===== src/rtl/key_conditioner.sv =====
// Four-lane pushbutton conditioner: 2-flop synchronizer, per-lane debounce counter, registered level/press/release.
// Optional auto-repeat of PRESS while held is built when KEY_AUTOREPEAT_EN is defined.
module key_conditioner #(
   parameter int DEBOUNCE_CYCLES = 500000,
   parameter int HOLD_CYCLES     = 25000000,
   parameter int REPEAT_CYCLES   = 5000000,
   parameter int COUNT_BITS      = 25
) (
   input  logic       CLK,
   input  logic       RST,
   input  logic [3:0] KEY,
   output logic [3:0] LEVEL,
   output logic [3:0] PRESS,
   output logic [3:0] RELEASE
);

   localparam logic [COUNT_BITS-1:0] DEB_TC  = COUNT_BITS'(DEBOUNCE_CYCLES - 1);
   localparam logic [COUNT_BITS-1:0] CNT_ONE = COUNT_BITS'(1);

   if ((DEBOUNCE_CYCLES < 1) || ((DEBOUNCE_CYCLES >>> COUNT_BITS) != 0) ||
       (HOLD_CYCLES < 1)     || ((HOLD_CYCLES >>> COUNT_BITS) != 0) ||
       (REPEAT_CYCLES < 1)   || ((REPEAT_CYCLES >>> COUNT_BITS) != 0)) begin : g_bad_params
      $error("key_conditioner: cycle parameter out of range for COUNT_BITS");
   end

   logic [3:0]            sync1;
   logic [3:0]            sync2;
   logic [3:0]            pressed_s;
   logic [3:0]            accept;
   logic [COUNT_BITS-1:0] deb_cnt [4];

   assign pressed_s = ~sync2;

   // A lane accepts on the edge where its counter already shows DEBOUNCE_CYCLES-1 mismatching cycles.
   always_comb begin
      accept = '0;
      for (int i = 0; i < 4; i++) begin
         accept[i] = (pressed_s[i] != LEVEL[i]) && (deb_cnt[i] == DEB_TC);
      end
   end

   always_ff @(posedge CLK) begin
      if (RST) begin
         sync1   <= '1;
         sync2   <= '1;
         LEVEL   <= '0;
         RELEASE <= '0;
         for (int i = 0; i < 4; i++) begin
            deb_cnt[i] <= '0;
         end
      end else begin
         sync1   <= KEY;
         sync2   <= sync1;
         LEVEL   <= LEVEL ^ accept;
         RELEASE <= accept & LEVEL;
         for (int i = 0; i < 4; i++) begin
            if ((pressed_s[i] == LEVEL[i]) || accept[i]) begin
               deb_cnt[i] <= '0;
            end else begin
               deb_cnt[i] <= deb_cnt[i] + CNT_ONE;
            end
         end
      end
   end

`ifdef KEY_AUTOREPEAT_EN
   localparam logic [COUNT_BITS-1:0] HOLD_TC = COUNT_BITS'(HOLD_CYCLES - 1);
   localparam logic [COUNT_BITS-1:0] REP_TC  = COUNT_BITS'(REPEAT_CYCLES - 1);

   logic [COUNT_BITS-1:0] hold_cnt [4];
   logic [3:0]            repeating;
   logic [3:0]            rep_fire;

   // The hold counter restarts on every emitted pulse; the first interval is HOLD, later ones REPEAT.
   always_comb begin
      rep_fire = '0;
      for (int i = 0; i < 4; i++) begin
         rep_fire[i] = LEVEL[i] && !accept[i] &&
                       (hold_cnt[i] == (repeating[i] ? REP_TC : HOLD_TC));
      end
   end

   always_ff @(posedge CLK) begin
      if (RST) begin
         PRESS     <= '0;
         repeating <= '0;
         for (int i = 0; i < 4; i++) begin
            hold_cnt[i] <= '0;
         end
      end else begin
         PRESS <= (accept & ~LEVEL) | rep_fire;
         for (int i = 0; i < 4; i++) begin
            if (!LEVEL[i] || accept[i] || rep_fire[i]) begin
               hold_cnt[i] <= '0;
            end else begin
               hold_cnt[i] <= hold_cnt[i] + CNT_ONE;
            end
            if (!LEVEL[i] || accept[i]) begin
               repeating[i] <= 1'b0;
            end else if (rep_fire[i]) begin
               repeating[i] <= 1'b1;
            end
         end
      end
   end
`else
   always_ff @(posedge CLK) begin
      if (RST) begin
         PRESS <= '0;
      end else begin
         PRESS <= accept & ~LEVEL;
      end
   end
`endif

endmodule


===== config.mk =====
export PLATFORM = asap7
export DESIGN_NAME = key_conditioner
export DESIGN_NICKNAME = d
export VERILOG_FILES = /design/src/rtl/key_conditioner.sv
export SDC_FILE = /design/constraint.sdc
export NUM_CORES = 1
export LEC_CHECK = 0
export BUFFER_PORTS_ARGS = -buffer_cell BUFx2_ASAP7_75t_R
export CORE_ASPECT_RATIO = 0.6
export CORE_MARGIN = 1
export CORE_UTILIZATION = 61
export CORNER = BC
export CTS_CLUSTER_DIAMETER = 10
export CTS_CLUSTER_SIZE = 20
export DETAILED_ROUTE_END_ITERATION = 8
export GPL_ROUTABILITY_DRIVEN = 0
export HOLD_SLACK_MARGIN = 12.0
export PLACE_DENSITY = 0.81
export SYNTH_ARGS = -nofsm -noshare
export SYNTH_HDL_FRONTEND = slang
export SYNTH_SLANG_ARGS = --single-unit

===== constraint.sdc =====
# times in ps, capacitances in fF
create_clock -name CLK -period 295 [get_ports CLK]
set_input_delay 73.75 -clock CLK [delete_from_list [all_inputs] [get_ports CLK]]
set_output_delay 73.75 -clock CLK [all_outputs]
set_load 0.5 [all_outputs]

# --- Yosys cells after proc, flatten, opt, wreduce, memory -nomap -nowiden ---
# Memory sizes are Yosys's and may differ from the RTL's.
# Cells that the tools add are included.
# Widths: inputs -> output; s select.
word_totals:
  ff_bits: 20
  mem_bits_rw: 100
  input_bits: 6
  mem_count: 1
op_classes:
  n_addsub: 4
  n_eq_ne: 12
  mux: 34
  bitwise_logic: 13
  reduce_logical: 8
memory_table:
  columns: ["memory", "depth", "word_bits", "read_ports", "rd_ports_with_merged_regs", "write_ports", "line", "text"]
  rows:
  - ["deb_cnt", 4, 25, 4, 0, 4, "30", "logic [COUNT_BITS-1:0] deb_cnt [4];"]
ops:
  columns: ["op", "n"]
  rows:
  - ["$mux 25", 8]
  - ["$add 25x1->25 const B", 4]
  - ["$eq 25x19->1 const B", 4]
  - ["$mux 1", 26]
  - ["$and 4x4->4", 2]
  - ["$not 4->4", 2]
  - ["$or 1x1->1", 8]
  - ["$eq 1x1->1", 4]
  - ["$logic_and 1x1->1", 4]
  - ["$logic_or 1x1->1", 4]
  - ["$ne 1x1->1", 4]
  - ["$xor 4x4->4", 1]

# --- Logic depth before layout (Yosys ltp) ---
# Gate-level depths: netlist of the first run.
depth:
  ltp_word: 9
  depth_mapped: 8
  ltp_nobuf: 5

# --- Worst setup path after synthesis of the first run ---
# No wires, ideal clock.
synth_path:
  kind: "register -> register"
  startpoint: "mem deb_cnt[0][0]"
  endpoint: "mem deb_cnt[0][19]"
  setup_time_ps: 15.0
  arrival_time_ps: 224.8
  t_required_ps: 280.0
  setup_slack_ps: 55.2
  path_stages_with_launch: 9
  n_path_buf: 3
  synth_period_minus_slack_ps: 239.8
  path_cell_list: "DFFHQNx1 -> OR5x1 -> BUFx3 -> OR4x1 -> BUFx3 -> OR4x1 -> BUFx3 -> XOR2x2 -> AND2x2"
synth_rtl:
  columns: ["item", "line"]
  rows:
  - ["start, declared", "30"]

==> metrics, run 1 <==
status=finished clean; first-pass GRT wire length=around 1800 µm; worst r2r path cells=6; hold_sp=KEY[2]; DP HPWL=~750 µm; vias per cell=around 7.3; worst-margin pin slew=about 100 ps; Mean Syn Cell Area=~0.14 µm²; Yosys reg bits=120; First-pass DRT Iterations=4; setup TNS=0 ps; Cells after Synth=524; syn nets=530; most common cell in the synthesized netlist=DFFHQNx1; CP arrival=approximately 300 ps; drt drc=0; synthesized area=roughly 74 µm²; Clock Sinks=120; Max FO, Critical Path=13; Max Root-Sink Buffers=2; total grt overflow=0; TritonCTS Buffers=17; synthesis-to-finish area growth=11.6%; WL final=about 1100 µm; Slew headroom=0.688; Netlist cell types=25; sequential cell area fraction in the yosys report=0.474; setup bufs post-CTS=0; YS warnings=1; worst path required time=~350 ps; fmax=a little over 4000 MHz; synth cell count leaders=120 x DFFHQNx1, 72 x AND3x1, 55 x NAND2x1; Worst-Skew Late Latency=about 60 ps; Fin. Hold Viols=0; Hold WC Path Type=input port to register; RSZ-0062 raised after global routing=false; die span in x=~16 µm; share of layout cells above drive strength 1=0.269; nets=between 500 and 600; Final Cycle Share=0.838; number of global-route vias before repair=4243; fillers=roughly 550; skew final=roughly 4.2 ps; Synth top area share=0.474; hold_buf cts=0; CTS tree=done; die height=between 10 and 15 µm; die area=about 170 µm²; io pins=18; Critical Path Sink Type=register; core region area=approximately 120 µm²; setup slack after layout=about 48 ps; cell taking the most area after synthesis=DFFHQNx1; Clk Tree Root Cell=BUFx4; Vias=around 4.5k; drt wl/cell=roughly 1.7 µm; cts repair resizes=0; reg2reg end=deb_cnt[2][9]; r2r setup slk=around 48 ps; Critical Path Source=deb_cnt[2][0]; largest net degree at the start of global routing=26; Row Count=31; n_diodes=0; reg-to-reg startpoint=deb_cnt[2][0]; initial drt markers=215; static leakage=around 52 nW; CTS clk-pin slew, worst paths=between 10 and 15 ps; Primary FF master, synth=DFFHQNx1; Tmin final=247 ps; Worst VDD drop=0.00578 V; WS Path Type=register to register; ys async rst share=0; power per cell area=about 18000 nW/µm²; IO Port Bufs=17; worst slack, placed=49.0 ps; worst setup path endpoint=deb_cnt[2][9]; remaining antenna violation count=0; htree depth=4; Slew Viols, Final=0; Startpoint Class=register; gr usage total=0.0810; Final Setup Violations=0; Max Cap Viol=0; Initial Util=0.624; Area contributors post-synth=DFFHQNx1 47%, AND3x1 8.5%, NAND2x1 6.5%
[worst max-delay path, cell delays in order, from the launching register on]
cell,delay (ps)
DFFHQNx1,48
OR5x1,50
INVx1,13
AND5x1,41
NOR3x1,40
BUFx6f,28
AND2x2,17
[through the flow]
| stage | power, mW | std cells | hold slack, ps | cell area [µm²] | util |
|---|---|---|---|---|---|
| after floorplan | 0.650 | 524 | 30.4 | 73.9 | - |
| after global placement | 0.652 | 588 | 30.6 | 75.8 | 0.640 |
| after detailed placement | 0.652 | 588 | 31.0 | 75.8 | 0.640 |
| after CTS | 1.51 | 620 | 26.3 | 82.4 | 0.696 |
| after global routing | 1.53 | 620 | 24.3 | 82.4 | 0.696 |
| final | 1.51 | 620 | 26.8 | 82.4 | 0.696 |
[where the power goes]
group          internal [mW]  switching [mW]
Sequential             0.617         0.00242
Combinational        0.00616         0.00817
Clock                  0.604           0.272
Total                   1.23           0.283
[logic make-up after synthesis]
| kind of cell | share of synthesized area |
|---|---|
| AO/OA/AOI/OAI | 0.0667 |
| flip-flops | 0.474 |
| XOR/XNOR | 0.0586 |
| buffers and inverters | 0.0369 |
| AND/OR/NAND/NOR | 0.364 |
[per-layer routing]
metal | vias up | wire length [µm] | global-route usage
M7 | - | 0 | 0
M6 | 0 | 0 | 0
M5 | 0 | 21 | 0.0239
M4 | 34 | 60 | 0.0235
M3 | 162 | 494 | 0.143
M2 | 2451 | 508 | 0.207
M1 | 1872 | - | -
[layout by cell type, fill, tap and decap left out, drive strengths merged, types with 8 or more instances in the layout]
cell type  synthesis  final
DFFHQN           120    120
AND3              72     72
NAND2             55     55
BUF               21     51
OR3               35     35
OR4               30     30
OAI21             29     29
AND2              29     29
INV               24     28
OR2               26     26
XOR2              25     25
AND4              15     15
NOR2              10     10
OA211             10     10
OR5                8      8
[cell type report]
type	instances	area [µm²]	share of cell area
clock inverter	4	0.350	0.00425
inverter	24	1.05	0.0127
multi-input combinational	359	36.1	0.439
clock buffer	28	6.24	0.0757
tap	62	1.81	0.0219
timing repair buffer	23	1.82	0.0221
sequential	120	35.0	0.425
[worst min-delay path by stage]
stage | depth (start not counted) | slack [ps] | end
after floorplan | 1 | 30 | sync2[0]
after global placement | 1 | 31 | sync2[1]
after detailed placement | 1 | 31 | sync2[1]
after CTS | 2 | 26 | sync1[2]
after global routing | 2 | 24 | sync1[2]
final | 2 | 27 | sync1[2]
[sequential cells by signal (all words and copies together), names as in the netlist]
name,count
PRESS,4
RELEASE,4
sync2,4
LEVEL,4
sync1,4
deb_cnt,100
(Power assumes the default switching activity.)
==> run 2: changes to the inputs <==
--- a/config.mk
+++ b/config.mk
@@ -5,17 +5,18 @@
 export SDC_FILE = /design/constraint.sdc
 export NUM_CORES = 1
 export LEC_CHECK = 0
+export ABC_AREA = 1
 export BUFFER_PORTS_ARGS = -buffer_cell BUFx2_ASAP7_75t_R
 export CORE_ASPECT_RATIO = 0.6
 export CORE_MARGIN = 1
-export CORE_UTILIZATION = 61
+export CORE_UTILIZATION = 63
 export CORNER = BC
 export CTS_CLUSTER_DIAMETER = 10
 export CTS_CLUSTER_SIZE = 20
 export DETAILED_ROUTE_END_ITERATION = 8
 export GPL_ROUTABILITY_DRIVEN = 0
 export HOLD_SLACK_MARGIN = 12.0
-export PLACE_DENSITY = 0.81
+export PLACE_DENSITY = 0.82
 export SYNTH_ARGS = -nofsm -noshare
 export SYNTH_HDL_FRONTEND = slang
 export SYNTH_SLANG_ARGS = --single-unit
==> constraint.sdc (replaced) <==
# times in ps, capacitances in fF
create_clock -name CLK -period 245 [get_ports CLK]
set_input_delay 61.25 -clock CLK [delete_from_list [all_inputs] [get_ports CLK]]
set_output_delay 61.25 -clock CLK [all_outputs]
set_load 0.5 [all_outputs]
==> run 2 against run 1 <==
Sequential share of layout area is 10 points lower. Clock skew is 0.44 ps higher. Routed wire length up 48%.
==> metrics, run 2 <==
status=finished clean; n_diodes=0 (unchanged); YS warnings=1 (unchanged); Fin. Hold Viols=0 (unchanged); WS Path Type=register to register; CP max stage cell=DFFHQNx1; Max stage delay on crit path=44 ps (-6 ps); commonest non-fill, non-tap cell in the layout=NOR2x1; Worst-Skew Late Latency=62 ps (about the same); reg-to-reg startpoint=deb_cnt[2][0]; Seq pwr share=0.418 (+0.008); r2r setup slk=32 ps (-16 ps); hold endpoint=LEVEL[2]; setup slack after layout=31.9 ps (-15.8 ps); Netlist cell types=26 (+4.0%); most common cell in the synthesized netlist=NOR2x1; cells along the critical path=NOR2x1, NAND2x1, NOR3x1, AOI21x1, BUFx3, AND3x1; total grt overflow=0 (unchanged); design area=108 µm² (+32%); Slew Viols, Final=0 (unchanged); vias per cell=6.76 (-7.2%); TritonCTS Buffers=17 (unchanged); htree depth=4 (unchanged); worst r2r path cells=6 (unchanged); Tmin final=213 ps (-34.2 ps); hold_buf cts=0 (unchanged); drt wl/cell=1.72 µm (-1.3%); FF/Latch Area=35.0 µm² (unchanged); ys async rst share=0 (unchanged); Max Cap Viol=0 (unchanged); DP HPWL=1210 µm (+62%); commonest non-fill, non-tap cells in the layout=154 x NOR2x1, 132 x NAND2x1, 120 x DFFHQNx1; fin cells=927 (+50%); worst path required time=296 ps (-53 ps); CTS clk-pin slew, worst paths=11 ps (about the same); final core occ=0.708 (+0.0122); fillers=729 (+32%); skew final=4.62 ps (+0.442 ps); RSZ-0062 raised after global routing=false; initial drt markers=109 (-49%); delay-heaviest family, CP=simple AND/OR/NAND/NOR gates; Primary FF master, synth=DFFHQNx1; first-pass GRT wire length=2720 µm (+48%); Worst VDD drop=0.00940 V (+63%); core region area=153 µm² (+29%); fmax=4690 MHz (+16%); power per cell area=16500 nW/µm² (-10%); hold_sp=RST; WHS Path Cells=2 (unchanged); static leakage=65.6 nW (+26%); routed wl M4=130 µm (+120%); Int Pwr=1.44 mW (+17%); Gate power share=0.013 (+0.003); number of global-route vias before repair=5937 (+40%); Placed Area=102 µm² (+35%); setup bufs post-CTS=0 (unchanged); remaining antenna violation count=0 (unchanged); sw frac=0.195 (+0.00797); Critical Path Sink Type=register; Mean Syn Cell Area=0.122 µm² (-14%); sequential cell area fraction in the yosys report=0.351 (-0.123); Final Setup Violations=0 (unchanged); M2 Wirelength=706 µm (+39%); Area contributors post-synth=DFFHQNx1 35%, NOR2x1 13%, NAND2x1 12%; WHS=15.9 ps (-10.9 ps); M3 wire len=738 µm (+49%); area taken by multi-input logic gates=58.2 µm² (+61%); Net Switching=0.348 mW (+23%); Clk Tree Root Cell=BUFx4; Startpoint Class=register; Hold WC Path Type=input port to register; IO Port Bufs=17 (unchanged); largest net degree at the start of global routing=18 (-31%); dpl cells=895 (+52%); Total Power=1.78 mW (+18%); synth cell count leaders=154 x NOR2x1, 132 x NAND2x1, 120 x DFFHQNx1; Synth top area share=0.351 (-0.123); die area=214 µm² (+26%); Row Count=35 (+13%); Largest register FFs=100 (unchanged); io pins=18 (unchanged); syn nets=826 (+56%); Final Cycle Share=0.870 (+0.0316); cell taking the most area after synthesis=DFFHQNx1; synthesis-to-finish area growth=8.59%; gr usage total=0.0943 (+0.0133); Initial Util=0.652 (+0.0284); setup TNS=0 ps (unchanged); synthesized area=99.8 µm² (+35%); worst-margin pin slew=60.5 ps (-39.4 ps); die span in x=18.3 µm (+13%); CP arrival=265 ps (-37 ps); Slew headroom=0.811 (+0.123); die height=11.8 µm (+12%); Buffers & Inverters on Critical Path=1 (-1); Biggest register=deb_cnt; clock power share=0.569 (-0.011); share of layout cells above drive strength 1=0.188 (-0.0810); First-pass DRT Iterations=3 (-1); CTS tree=done; cts repair resizes=0 (unchanged); worst slack, placed=18.0 ps (-31.0 ps); WL final=1600 µm (+48%); nets=850 (+54%); Yosys reg bits=120 (unchanged); reg2reg end=deb_cnt[2][15]; Cells after Synth=820 (+56%); Max FO, Critical Path=9 (-4); Vias=6268 (+39%); Clock Sinks=120 (unchanged); drt drc=0 (unchanged); Max Root-Sink Buffers=2 (unchanged)
-- run 2: cell count changes after synthesis, moves of 20 or more --
cell     delta
AND2x2     +22
OR4x1      -27
NAND2x1    +77
OR2x2      -20
NOR2x1    +144
INVx1      +75
AND3x1     -20
AOI21x1    +34
NAND3x1    +36
OR3x1      -33
-- run 2: power groups by stage --
stage          Combinational (mW)  Sequential, mW  Clock [mW]
2_1_floorplan              0.0197           0.768           0
3_5_place_dp               0.0237           0.768           0
4_1_cts                    0.0240           0.746        1.02
3_3_place_gp               0.0235           0.768           0
5_1_grt                    0.0250           0.745        1.05
6_report                   0.0238           0.745        1.01
-- run 2: worst max-delay path by stage --
stage	from	endpoint	cells after the start
floorplan	RST	deb_cnt[1][12]	7
global placement	RST	deb_cnt[0][13]	8
detailed placement	RST	deb_cnt[0][16]	8
CTS	deb_cnt[2][0]	deb_cnt[2][15]	6
global route	deb_cnt[2][0]	deb_cnt[2][24]	7
finish	deb_cnt[2][0]	deb_cnt[2][15]	6
-- run 2: worst reg2reg max path: cells and delay by family, from the launching register on --
kind	cells	stage delay, ps
and+or+nand+nor	4	107
DFF	1	44
buffers and inverters	1	28
AOI/OAI and AO/OA	1	25
-- run 2: cell type report --
class,count,share of cell area
clock inverters,6,0.00430
clock buffers,26,0.0535
inverters,103,0.0422
well taps,70,0.0188
repair buffers,29,0.0217
flip-flops and latches,120,0.323
multi-input cells,573,0.537
-- run 2: kinds of logic (layout without fill, tap and decap cells) --
| logic type | after synthesis | count (layout) | synth area share |
|---|---|---|---|
| flops | 120 | 120 | 0.351 |
| buf+inv | 127 | 164 | 0.0667 |
| simple gates | 470 | 470 | 0.457 |
| compound gates | 81 | 81 | 0.0903 |
| xor+xnor | 22 | 22 | 0.0353 |
-- run 2: metal layers --
metal / vias up / part of all wire / track usage
M1: 2609 / - / -
M2: 3353 / 0.44 / 0.233
M3: 279 / 0.46 / 0.182
M4: 27 / 0.081 / 0.0247
M5: 0 / 0.015 / 0.0175
M6: 0 / 0 / 0
M7: - / 0 / 0
==> run 3: changes to the inputs <==
--- a/config.mk
+++ b/config.mk
@@ -7,16 +7,18 @@
 export LEC_CHECK = 0
 export ABC_AREA = 1
 export BUFFER_PORTS_ARGS = -buffer_cell BUFx2_ASAP7_75t_R
+export CELL_PAD_IN_SITES_DETAIL_PLACEMENT = 2
+export CELL_PAD_IN_SITES_GLOBAL_PLACEMENT = 2
 export CORE_ASPECT_RATIO = 0.6
 export CORE_MARGIN = 1
-export CORE_UTILIZATION = 63
+export CORE_UTILIZATION = 42
 export CORNER = BC
 export CTS_CLUSTER_DIAMETER = 10
 export CTS_CLUSTER_SIZE = 20
 export DETAILED_ROUTE_END_ITERATION = 8
 export GPL_ROUTABILITY_DRIVEN = 0
 export HOLD_SLACK_MARGIN = 12.0
-export PLACE_DENSITY = 0.82
+export PLACE_DENSITY_LB_ADDON = 0.1
 export SYNTH_ARGS = -nofsm -noshare
 export SYNTH_HDL_FRONTEND = slang
 export SYNTH_SLANG_ARGS = --single-unit
==> run 3 against run 2 <==
Via count shrank 0.81%. Sequential power is essentially flat. Combinational power grew 4%. Global-route usage shrank 1.5 points. Non-clock buffer count grew 3. Power grew 1.7%. Critical path depth is the same. Critical path type unchanged. Largest cell class unchanged.
==> metrics, run 3 (synthesis results as in run 2) <==
worst path required time=298 ps (+2 ps); core region area=231 µm² (+51%); Worst VDD drop=0.00599 V (-36%); worst-margin pin slew=59.1 ps (-1.35 ps); skew final=3.69 ps (-0.927 ps); TritonCTS Buffers=17 (unchanged); n_diodes=0 (unchanged); vias per cell=6.57 (-2.8%); WS Path Type=register to register; synthesis-to-finish area growth=9.41%; remaining antenna violation count=0 (unchanged); Slew headroom=0.815 (+0.00423); drt wl/cell=2.00 µm (+16%); die span in x=21.9 µm (+20%); Vias=6217 (-0.81%); Max stage delay on crit path=44 ps (about the same); power per cell area=16600 nW/µm² (+0.97%); cells along the critical path=NOR2x1, NAND2x1, NOR3x1, AOI21x1, BUFx3, AND3x1; largest net degree at the start of global routing=19 (+1); Fin. Hold Viols=0 (unchanged); final core occ=0.473 (-0.235); io pins=18 (unchanged); Largest register FFs=100 (unchanged); die area=305 µm² (+42%); first-pass GRT wire length=3120 µm (+15%); Startpoint Class=register; total grt overflow=0 (unchanged); drt drc=0 (unchanged); Clk Tree Root Cell=BUFx4; Total Power=1.81 mW (+1.7%); fillers=1472 (+100%); Critical Path Sink Type=register; gr usage total=0.0796 (-0.0147); commonest non-fill, non-tap cell in the layout=NOR2x1; First-pass DRT Iterations=3 (unchanged); Final Cycle Share=0.860 (-0.00992); number of global-route vias before repair=6344 (+6.9%); fmax=4750 MHz (+1.2%); die height=13.9 µm (+19%); CTS tree=done; nets=853 (+0.35%); Tmin final=211 ps (-2.43 ps); Slew Viols, Final=0 (unchanged); Clock Sinks=120 (unchanged); Worst-Skew Late Latency=63 ps (about the same); CP max stage cell=DFFHQNx1; status=finished clean; Max Cap Viol=0 (unchanged); Final Setup Violations=0 (unchanged); share of layout cells above drive strength 1=0.191 (+0.00283); FF/Latch Area=35.0 µm² (unchanged); IO Port Bufs=17 (unchanged); commonest non-fill, non-tap cells in the layout=154 x NOR2x1, 132 x NAND2x1, 120 x DFFHQNx1; WL final=1900 µm (+19%); setup TNS=0 ps (unchanged); RSZ-0062 raised after global routing=false; static leakage=66.0 nW (+0.53%); initial drt markers=128 (+17%); Biggest register=deb_cnt; Max FO, Critical Path=15 (+6); CP arrival=264 ps (about the same); cts repair resizes=0 (unchanged); Initial Util=0.433 (-0.219); DP HPWL=1450 µm (+20%); Row Count=43 (+23%); CTS clk-pin slew, worst paths=11 ps (about the same); htree depth=4 (unchanged); WHS=16.8 ps (+0.938 ps); Hold WC Path Type=input port to register; Max Root-Sink Buffers=2 (unchanged); area taken by multi-input logic gates=58.2 µm² (unchanged)
## run 3: cell types whose count changed in the layout (fill, tap and decap cells not counted)
cell    change
INVx3       +1
BUFx12      +1
BUFx2       +2
INVx5       -1
## run 3: worst paths after layout
| kind | start | to | slack [ps] | cells past startpoint |
|---|---|---|---|---|
| worst max-delay path | deb_cnt[2][0] | deb_cnt[2][4] | 34 | 6 |
| worst min-delay path | KEY[1] | sync1[1] | 17 | 2 |
| worst max register to register | deb_cnt[2][0] | deb_cnt[2][4] | 34 | 6 |
| worst min register to register | sync1[2] | sync2[2] | 28 | 1 |
## run 3: what timing repair did
item,4_1_cts,5_1_grt
hold buffers,2,1
setup buffers,0,0
endpoints found under the hold margin,2,1
## run 3: power breakdown
group | leakage, nW | switching [mW] | internal [mW] | total (mW)
combinational | 40.3 | 0.0151 | 0.00968 | 0.0248
sequential | 19.6 | 0.00264 | 0.743 | 0.745
clock | 6.10 | 0.340 | 0.705 | 1.04
total | 66.0 | 0.357 | 1.46 | 1.81
## run 3: through the flow
step	worst slack (ps)	instance area (µm²)	cells
floorplan	30.0	99.8	820
global placement	20.5	103	911
detailed placement	18.7	103	911
CTS	34.3	109	945
global route	24.4	109	946
finish	34.3	109	946
## run 3: area by class of cell
type                    instances  area share
well taps                      86      0.0230
flip-flops and latches        120       0.320
clock buffers                  26      0.0546
clock inverters                 6     0.00400
multi-input cells             573       0.533
inverters                     103      0.0419
repair buffers                 32      0.0235
## run 3: per-layer routing
metal	vias up	GRT usage	share of wire	routed length, µm
M1	2615	-	-	-
M2	3444	0.201	0.49	935
M3	126	0.147	0.45	862
M4	32	0.0223	0.035	67
M5	0	0.0186	0.016	31
M6	0	0	0	0
M7	-	0	0	0
## run 3: worst max-delay path, delay by kind of cell, from the launching register on
kind	cells	cell delay (ps)
AOI/OAI and AO/OA	1	16
buffers and inverters	1	26
and+or+nand+nor	4	108
DFF	1	44
